==> src/rtl/fetch_ctrl.sv <==
// fetch_ctrl: LC-3 instruction-fetch sequencer.
//   Runs the fetch phase MAR<-PC (PC<-PC+1), MDR<-M[MAR], IR<-MDR and
//   drives the PC register's load/mux controls for the increment.
//
// Ports
//   i_CLK, i_RST       clock, synchronous active-high reset
//   i_Fetch_Req        start a fetch (sampled only while idle)
//   i_PC               current PC from the PC register
//   i_Mem_Data/i_Mem_R memory read data / data-valid
//   o_MAR              memory address register
//   o_Mem_En           memory read enable
//   o_LD_PC/o_PCMUX    PC register load enable / source select (PC+1)
//   o_MDR, o_IR        memory data register, instruction register
//   o_Busy, o_Done     not idle / one-cycle completion pulse
//   o_Fault            sticky read-timeout flag
//
// Optional feature macro: FETCH_TIMEOUT_EN
//   Defined: a read that sees no i_Mem_R for TIMEOUT_CYCLES cycles aborts
//   to idle and sets o_Fault. Undefined: reads wait forever, o_Fault = 0.
module fetch_ctrl #(
  parameter int TIMEOUT_CYCLES = 16
) (
  input  logic        i_CLK,
  input  logic        i_RST,
  input  logic        i_Fetch_Req,
  input  logic [15:0] i_PC,
  input  logic [15:0] i_Mem_Data,
  input  logic        i_Mem_R,
  output logic [15:0] o_MAR,
  output logic        o_Mem_En,
  output logic        o_LD_PC,
  output logic [1:0]  o_PCMUX,
  output logic [15:0] o_MDR,
  output logic [15:0] o_IR,
  output logic        o_Busy,
  output logic        o_Done,
  output logic        o_Fault
);

  localparam logic [2:0] S_IDLE = 3'd0;
  localparam logic [2:0] S_ADDR = 3'd1;
  localparam logic [2:0] S_READ = 3'd2;
  localparam logic [2:0] S_LDIR = 3'd3;
  localparam logic [2:0] S_DONE = 3'd4;

  // The counter is 8 bits wide, so the limit must fit in 1..255.
  if (TIMEOUT_CYCLES < 1 || TIMEOUT_CYCLES > 255) begin : g_bad_timeout
    $error("fetch_ctrl: TIMEOUT_CYCLES must be in 1..255");
  end

  logic [2:0] state;

`ifdef FETCH_TIMEOUT_EN
  logic [7:0] tcnt;
  logic       fault;
  // tcnt counts the ready-less READ cycles already elapsed, so the limit
  // is hit in the cycle where one more idle cycle would reach the limit.
  logic       limit;
  assign limit   = (tcnt == 8'(TIMEOUT_CYCLES - 1));
  assign o_Fault = fault;
`else
  assign o_Fault = 1'b0;
`endif

  always_ff @(posedge i_CLK) begin
    if (i_RST) begin
      state <= S_IDLE;
      o_MAR <= 16'h0000;
      o_MDR <= 16'h0000;
      o_IR  <= 16'h0000;
`ifdef FETCH_TIMEOUT_EN
      tcnt  <= 8'd0;
      fault <= 1'b0;
`endif
    end else begin
      case (state)
        S_IDLE: if (i_Fetch_Req) state <= S_ADDR;
        S_ADDR: begin
          // PC register increments on this same edge; latch the old value.
          o_MAR <= i_PC;
`ifdef FETCH_TIMEOUT_EN
          tcnt  <= 8'd0;
`endif
          state <= S_READ;
        end
        S_READ: begin
          // Ready wins over the timeout when both land in the same cycle.
          if (i_Mem_R) begin
            o_MDR <= i_Mem_Data;
            state <= S_LDIR;
          end
`ifdef FETCH_TIMEOUT_EN
          else if (limit) begin
            fault <= 1'b1;
            state <= S_IDLE;
          end else begin
            tcnt <= tcnt + 8'd1;
          end
`endif
        end
        S_LDIR: begin
          o_IR  <= o_MDR;
          state <= S_DONE;
        end
        S_DONE:  state <= S_IDLE;
        default: state <= S_IDLE;
      endcase
    end
  end

  assign o_PCMUX  = 2'b00;
  assign o_LD_PC  = (state == S_ADDR);
  assign o_Mem_En = (state == S_READ);
  assign o_Busy   = (state != S_IDLE);
  assign o_Done   = (state == S_DONE);

endmodule

==> config.mk <==
export PLATFORM = ihp-sg13g2
export DESIGN_NAME = fetch_ctrl
export DESIGN_NICKNAME = d
export VERILOG_FILES = /design/src/rtl/fetch_ctrl.sv
export SDC_FILE = /design/constraint.sdc
export NUM_CORES = 1
export LEC_CHECK = 0
export ABC_CLOCK_PERIOD_IN_PS = 2210
export BUFFER_PORTS_ARGS = -buffer_cell sg13g2_buf_1
export CORE_UTILIZATION = 53
export DETAILED_ROUTE_END_ITERATION = 8
export PLACE_DENSITY = 0.86
export SYNTH_ARGS = -nofsm -noshare
export SYNTH_HDL_FRONTEND = slang
export SYNTH_SLANG_ARGS = --single-unit
==> constraint.sdc <==
create_clock -name i_CLK -period 2.21 [get_ports i_CLK]
set_clock_uncertainty 0.05 [all_clocks]
set_input_delay 0.442 -clock i_CLK [delete_from_list [all_inputs] [get_ports i_CLK]]
set_output_delay 0.442 -clock i_CLK [all_outputs]
set_load 0.01 [all_outputs]
== After elaboration in Yosys (flattened, before gate mapping) ==
Cells that the tools add are included.
Cells by class
  equality and inequality tests: 6
  muxes and demuxes: 3
  reduce and logical (&&, ||, !) cells: 4
Operators by type and width (count)
  $pmux W3 S4: 1
  $eq A3 B2 Y1 const B: 2
  $mux W3: 2
  $ne A2 B2 Y1 const B: 2
  $reduce_and A2 Y1: 2
  $eq A3 B1 Y1 const B: 1
  $eq A3 B3 Y1 const B: 1
  $logic_not A3 Y1: 1
  $reduce_bool A3 Y1: 1
Word-level totals
  bits in registers: 51
  bits of input ports: 36
  output and inout port bits: 55
  word-level logic and storage cells: 17

== Depth between registers and ports, before layout ==
Gate-level depths: netlist of run 1.
  word-level depth: 3
  gate-level depth with buffers: 5
  depth with buffers taken out: 3

== Least setup slack after synthesis of run 1 ==
OpenSTA, ideal clock, no wires.
  path type: flip-flop to output port
  start: reg state[0]
  end: out o_LD_PC
  data arrival time: 0.709 ns
  data required time: 1.718 ns
  setup slack: 1.009 ns
  cell stages (with the launch flop): 4
  path buffers: 1
  path through: dfrbpq_1 inv_1 nor3_2 buf_8
On the way
  cells in the longest elaborated chain, start to end: 1
RTL lines
  start, declared: RTL line 51  | logic [2:0] state;
  start signal, assigned: RTL line 67  | state <= S_IDLE;
  start signal, assigned: RTL line 77  | S_IDLE: if (i_Fetch_Req) state <= S_ADDR;
  start signal, assigned: RTL line 84  | state <= S_READ;
  $eq A3 B1 Y1: RTL line 112  | assign o_LD_PC = (state == S_ADDR);
  end, declared: RTL line 31  | output logic o_LD_PC,
Every way passes these cells.

== Worst setup path after layout of run 1 ==
Same ends and word-level chain as after synthesis.

==> results.json, run 1 <==
{
  "status": "complete, no violations",
  "cts_tree": "built",
  "via_per_inst": 4.61,
  "clockBufferDepth": 2,
  "synth_seq_cells": 51,
  "drt_iter0_drc": 76,
  "clk_latency_ns": 0.23,
  "drtAntennaViolNets": 0,
  "grt_max_degree": 9,
  "nWellTaps": 0,
  "cp_slowest_cell": "dfrbpq_1",
  "timing.final.crit_share_pct": 65.4,
  "fp.dieW_um": 127,
  "pre_cts_slack_ns": 0.649,
  "cp_max_fo": 6,
  "crit_buf_inv": 2,
  "crit_type": "reg -> out",
  "setup_viol": 0,
  "dp.cells": 354,
  "yosys.area.top_type": "dfrbpq_1",
  "slew_viol_final": 0,
  "finalHoldViolCount": 0,
  "cts_buffers": 9,
  "syn-cell-area_um2": 4450,
  "numPortBuffers": 87,
  "critPathRequiredTime_ns": 1.72,
  "layout_commonest_cell": "buf_1",
  "grt_first_pass_wirelength_um": 12300,
  "grt_pass1_vias": 1854,
  "critical_path.top_delay_family": "flip-flops",
  "die-area_um2": 16000,
  "rsz0062_at_grt": "no",
  "synth_area_per_cell_um2": 20.8,
  "drc": 0,
  "stdcell_area_um2": 5570,
  "row_count": 23,
  "final_cells": 368,
  "cp_cell_sequence": "inv_1 > nor3_2 > buf_1",
  "syn_inst": 214,
  "gp_congestion": 0.491,
  "top_level_ports": 91,
  "drv_cap": 0,
  "power.density_nw_per_um2": 329,
  "fin_nets": 401,
  "worstHoldPathCells": 1,
  "ys_types": 19,
  "worstRegToRegCells": 5,
  "initial_core_util_pct": 56.2,
  "tightestPinTransition_ns": 0.259,
  "antenna_found_initial": 0,
  "ctsHoldBuffers": 0,
  "multi_input_area_um2": 1750,
  "hp-class": "reg -> reg",
  "drt_wl_total_um": 8110,
  "cts_sinks": 51,
  "setup-tns-final_ns": 0,
  "synthTopCellsByArea": "dfrbpq_1 (56%), mux2_1 (17%), nor2b_1 (16%), mux2_2 (2.7%), buf_1 (2.0%)",
  "seqCellArea_um2": 2500,
  "wl_per_cell_um": 22.0,
  "yosysTopAreaCellShare_pct": 56.1,
  "cts_root_buf": "buf_4",
  "peakVddDrop_mv": 2.46,
  "path_clk_slew_ns": 0.05,
  "period_minus_slack_ns": 1.44,
  "leakage_nw": 170,
  "final_cell_mix": "buf_1 (105), nor2b_1 (80), dfrbpq_1 (51), tiehi (51), mux2_1 (42)",
  "syn_to_final_growth_pct": 25.2,
  "core_area_um2": 7930,
  "fillers": 390,
  "cp-end-kind": "output port",
  "cp-start-kind": "flop",
  "overflow": 0,
  "vias": 1695,
  "yosysSeqAreaShare_pct": 56.1,
  "placed_area_um2": 5420,
  "die_h_um": 127,
  "yosysWarnings": 1,
  "relSlewSlack_pct": 89.7,
  "drtPass1Iterations": 4,
  "hpwl_um": 6730,
  "cts_repair_resize_count": 0,
  "drive_above_1_share_pct": 4.89,
  "cp.arrival_ns": 0.95,
  "hold_slack_ns": 0.296,
  "post-cts-setup-buffers": 0,
  "fin_ws_ns": 0.766,
  "drv_fanout": 0,
  "htreeDepth": 3,
  "path_depth": 3,
  "diodes": 0,
  "grt_usage_pct": 7.12,
  "max_stage_delay_ns": 0.27,
  "ys.flop_type": "dfrbpq_1",
  "fmax_ghz": 0.692
}
==> worst reg2reg max path, delay by kind of cell, from the launching register on <==
family                 cells  stage delay, ns
buffers and inverters      3            0.54
DFF                        1            0.27
muxes                      1            0.22
and+or+nand+nor            1            0.23
==> metrics by stage <==
step           power, mW  utilization, %
2_1_floorplan       1.46               -
3_3_place_gp        1.50            68.3
3_5_place_dp        1.50            68.3
4_1_cts             1.85            70.3
5_1_grt             1.90            70.3
6_report            1.83            70.3
==> layer usage <==
metal   track usage (%)  wire (um)  vias to the layer above
Metal1                -          -                      983
Metal2             20.4       4940                      701
Metal3             9.49       3120                       11
Metal4                0         51                        0
Metal5                0          0                        -
==> flip-flops by register name, summed over array words and instances (netlist names) <==
name / cells
o_MAR: 16
o_MDR: 16
state: 3
o_IR: 16
==> final timing paths <==
kind,slack [ns],start,to
max,0.77,state[0],o_LD_PC
min,0.30,state[2],state[1]
max reg2reg,0.80,state[0],o_MAR[15]
min reg2reg,0.30,state[2],state[1]
==> synthesized netlist by cell type (2+ instances only) <==
cell type	instances
buf_1	12
buf_2	2
buf_8	3
dfrbpq_1	51
inv_1	2
mux2_1	42
mux2_2	6
nand2b_1	3
nor2_1	2
nor2b_1	80
nor3_1	2
nor3_2	2
==> area by class of cell <==
type | count | area share [%]
tie cells | 54 | 7.03
clock inverters | 5 | 0.488
clock buffers | 9 | 2.34
multi-input cells | 142 | 31.4
inverters | 2 | 0.195
flip-flops and latches | 51 | 44.8
repair buffers | 105 | 13.7
==> cells by family (layout without fill, tap and decap cells) <==
family | Yosys count | after routing | synth area share (%)
compound gates | 1 | 1 | 0.204
xor+xnor | 1 | 1 | 0.326
buf+inv | 19 | 121 | 4.20
flops | 51 | 51 | 56.1
mux | 48 | 48 | 19.8
other cells | 2 | 54 | 0.326
simple gates | 92 | 92 | 19.0
==> where the power goes <==
part           total, mW  switching [mW]  internal (mW)
Combinational      0.175          0.0810         0.0939
Clock              0.349           0.192          0.157
Sequential          1.31          0.0146           1.29
Power figures use the tool's default switching activity.
==> run 2: changes to the inputs <==
==> config.mk (replaced) <==
export PLATFORM = ihp-sg13g2
export DESIGN_NAME = fetch_ctrl
export DESIGN_NICKNAME = d
export VERILOG_FILES = /design/src/rtl/fetch_ctrl.sv
export SDC_FILE = /design/constraint.sdc
export NUM_CORES = 1
export LEC_CHECK = 0
export ABC_AREA = 1
export ABC_CLOCK_PERIOD_IN_PS = 1300
export BUFFER_PORTS_ARGS = -buffer_cell sg13g2_buf_1
export CORE_UTILIZATION = 46
export DETAILED_ROUTE_END_ITERATION = 8
export PLACE_DENSITY = 0.8
export SYNTH_ARGS = -nofsm -noshare
export SYNTH_HDL_FRONTEND = slang
export SYNTH_SLANG_ARGS = --single-unit
==> constraint.sdc (replaced) <==
create_clock -name i_CLK -period 1.3 [get_ports i_CLK]
set_clock_uncertainty 0.05 [all_clocks]
set_input_delay 0.26 -clock i_CLK [delete_from_list [all_inputs] [get_ports i_CLK]]
set_output_delay 0.26 -clock i_CLK [all_outputs]
set_load 0.01 [all_outputs]
==> results.json, run 2 <==
{
  "cp_max_fo": 7,
  "fin_nets": 459,
  "cp_cell_sequence": "nor2_2 > buf_2 > nand2_1 > buf_1",
  "cp_slowest_cell": "dfrbpq_1",
  "cts_tree": "built",
  "setup-tns-final_ns": 0,
  "drtPass1Iterations": 4,
  "synth_xor_area_share_pct": 0,
  "wl_per_cell_um": 19.8,
  "drt_iter0_drc": 108,
  "route.metal3.wl_um": 3860,
  "synth-compound-area-share_pct": 0.206,
  "cts_root_buf": "buf_4",
  "yosysWarnings": 1,
  "ys_types": 22,
  "wl_metal2_um": 4490,
  "synthTopCellsByArea": "dfrbpq_1 (57%), nor2_1 (9.7%), nor3_1 (4.9%), nand4_1 (3.9%), nor3_2 (3.7%)",
  "power_mw": 3.47,
  "top_regs": "o_IR (16), o_MAR (16), o_MDR (16)",
  "worstHoldPathCells": 3,
  "drtAntennaViolNets": 0,
  "metal4WireLength_um": 76,
  "yosysMostFrequentCell": "nor2_1",
  "yosys.area.top_type": "dfrbpq_1",
  "drv_fanout": 0,
  "rsz0062_at_grt": "no",
  "multi_input_area_um2": 1560,
  "cts_buffers": 9,
  "slew_viol_final": 0,
  "ys.flop_type": "dfrbpq_1",
  "grt_pass1_vias": 2055,
  "htreeDepth": 3,
  "period_minus_slack_ns": 1.18,
  "hp-class": "in -> reg",
  "crit_type": "reg -> out",
  "final_cell_mix": "buf_1 (109), nor2_1 (58), dfrbpq_1 (51), tiehi (51), nor3_1 (24)",
  "max_stage_delay_ns": 0.22,
  "clk_latency_ns": 0.23,
  "top_level_ports": 91,
  "cp.arrival_ns": 0.87,
  "nWellTaps": 0,
  "fillers": 509,
  "hold_slack_ns": 0.157,
  "status": "complete, no violations",
  "min_from": "i_PC[11]",
  "cts_sinks": 51,
  "synth_area_per_cell_um2": 16.4,
  "syn-cell-area_um2": 4410,
  "antenna_found_initial": 0,
  "syn_inst": 269,
  "die_h_um": 133,
  "setup_viol": 0,
  "critPathRequiredTime_ns": 0.99,
  "peakVddDrop_mv": 3.95,
  "drt_wl_total_um": 8430,
  "initial_core_util_pct": 47.9,
  "clockBufferDepth": 2,
  "diodes": 0,
  "seqCellArea_um2": 2500,
  "fp.dieW_um": 133,
  "cp-end-kind": "output port",
  "reg2reg_slack_ns": 0.16,
  "finalHoldViolCount": 0,
  "grt_max_degree": 9,
  "drc": 0,
  "drive_above_1_share_pct": 8.45,
  "syn_to_final_growth_pct": 25.9,
  "yosysTopAreaCellShare_pct": 56.6,
  "vias": 2045,
  "numPortBuffers": 87,
  "synth_seq_cells": 51,
  "relSlewSlack_pct": 89.9,
  "reg2reg_from": "state[1]",
  "leakage_nw": 248,
  "hold_end": "o_MAR[11]",
  "timing.final.crit_share_pct": 90.6,
  "power.density_nw_per_um2": 624,
  "synth_mux_area_share_pct": 0,
  "yosys.area_share.simple_pct": 35.0,
  "drv_cap": 0,
  "hpwl_um": 7030,
  "fin_ws_ns": 0.122,
  "die-area_um2": 17700,
  "overflow": 0,
  "synth_common_cells": "nor2_1 (59), dfrbpq_1 (51), nor3_1 (24), nand2_1 (19), inv_1 (18)",
  "grt_usage_pct": 6.68,
  "via_per_inst": 4.80,
  "gp_congestion": 0.518,
  "yosysSeqAreaShare_pct": 56.6,
  "path_clk_slew_ns": 0.05,
  "pre_cts_slack_ns": 0.173,
  "timing.rr.end": "o_IR[3]",
  "layout_commonest_cell": "buf_1",
  "synth_comb_area_leader": "simple AND/OR/NAND/NOR gates",
  "cp-start-kind": "flop",
  "tightestPinTransition_ns": 0.254,
  "worstRegToRegCells": 6,
  "row_count": 25,
  "fmax_ghz": 0.849,
  "grt_first_pass_wirelength_um": 13100,
  "core_area_um2": 9210
}
[run 2: changes by cell type after synthesis, moves of 3 or more]
cell	previous run	this run
nor2b_1	80	16
nor2_1	2	59
mux2_1	42	0
nor3_1	2	24
nand2_1	0	19
inv_1	2	18
nand4_1	0	16
nand2b_1	3	16
nor2_2	0	9
nor3_2	2	10
buf_2	2	8
mux2_2	6	0
buf_1	12	9
[run 2: worst max-delay path by stage]
stage,end,start,depth (start not counted)
after detailed placement,o_MDR[5],state[2],5
after floorplan,o_LD_PC,state[0],3
after CTS,o_Busy,state[2],4
final,o_Busy,state[0],4
after global routing,o_Busy,state[0],4
after global placement,o_MDR[5],state[0],5
[run 2: kinds of logic after synthesis]
logic type / after synthesis
compound gates: 1
other cells: 2
flops: 51
buf+inv: 43
simple gates: 172
[run 2: worst max-delay path, delay by kind of cell, from the launching register on]
| family | cells | cell delay [ns] |
|---|---|---|
| AND/OR/NAND/NOR | 2 | 0.19 |
| flip-flops | 1 | 0.22 |
| buffers and inverters | 2 | 0.23 |
[run 2: per-layer routing]
metal	part of all wire, %	track usage, %	vias to the layer above
Metal5	0	0	-
Metal4	0.90	0	0
Metal3	46	10.6	21
Metal2	53	16.9	876
Metal1	-	-	1148
[run 2: area by class of cell]
cell class              count  share of cell area [%]
clock buffers               9                    2.35
clock inverters             5                   0.490
inverters                  22                    2.42
multi-input cells         173                    28.0
flip-flops and latches     51                    45.0
tie cells                  54                    7.05
repair buffers            112                    14.7
[run 2: repair_timing]
action | CTS | global route
hold buffers | 0 | 0
setup endpoints to repair | 2 | 1
gates resized for setup | 1 | 0
cloned | 0 | 0
setup buffers | 0 | 1
pin swaps | 0 | 1
[run 2: per-stage QoR]
step                cells  cell area, um2  utilization [%]
finish                426            5560             60.4
global route          426            5560             60.4
CTS                   425            5550             60.3
detailed placement    411            5390             58.5
global placement      411            5390             58.5
floorplan             321            4790                -
[run 2: report_power, final]
part	switching, mW	total, mW	internal, mW
sequential	0.0504	2.36	2.31
clock	0.344	0.611	0.267
combinational	0.298	0.496	0.198
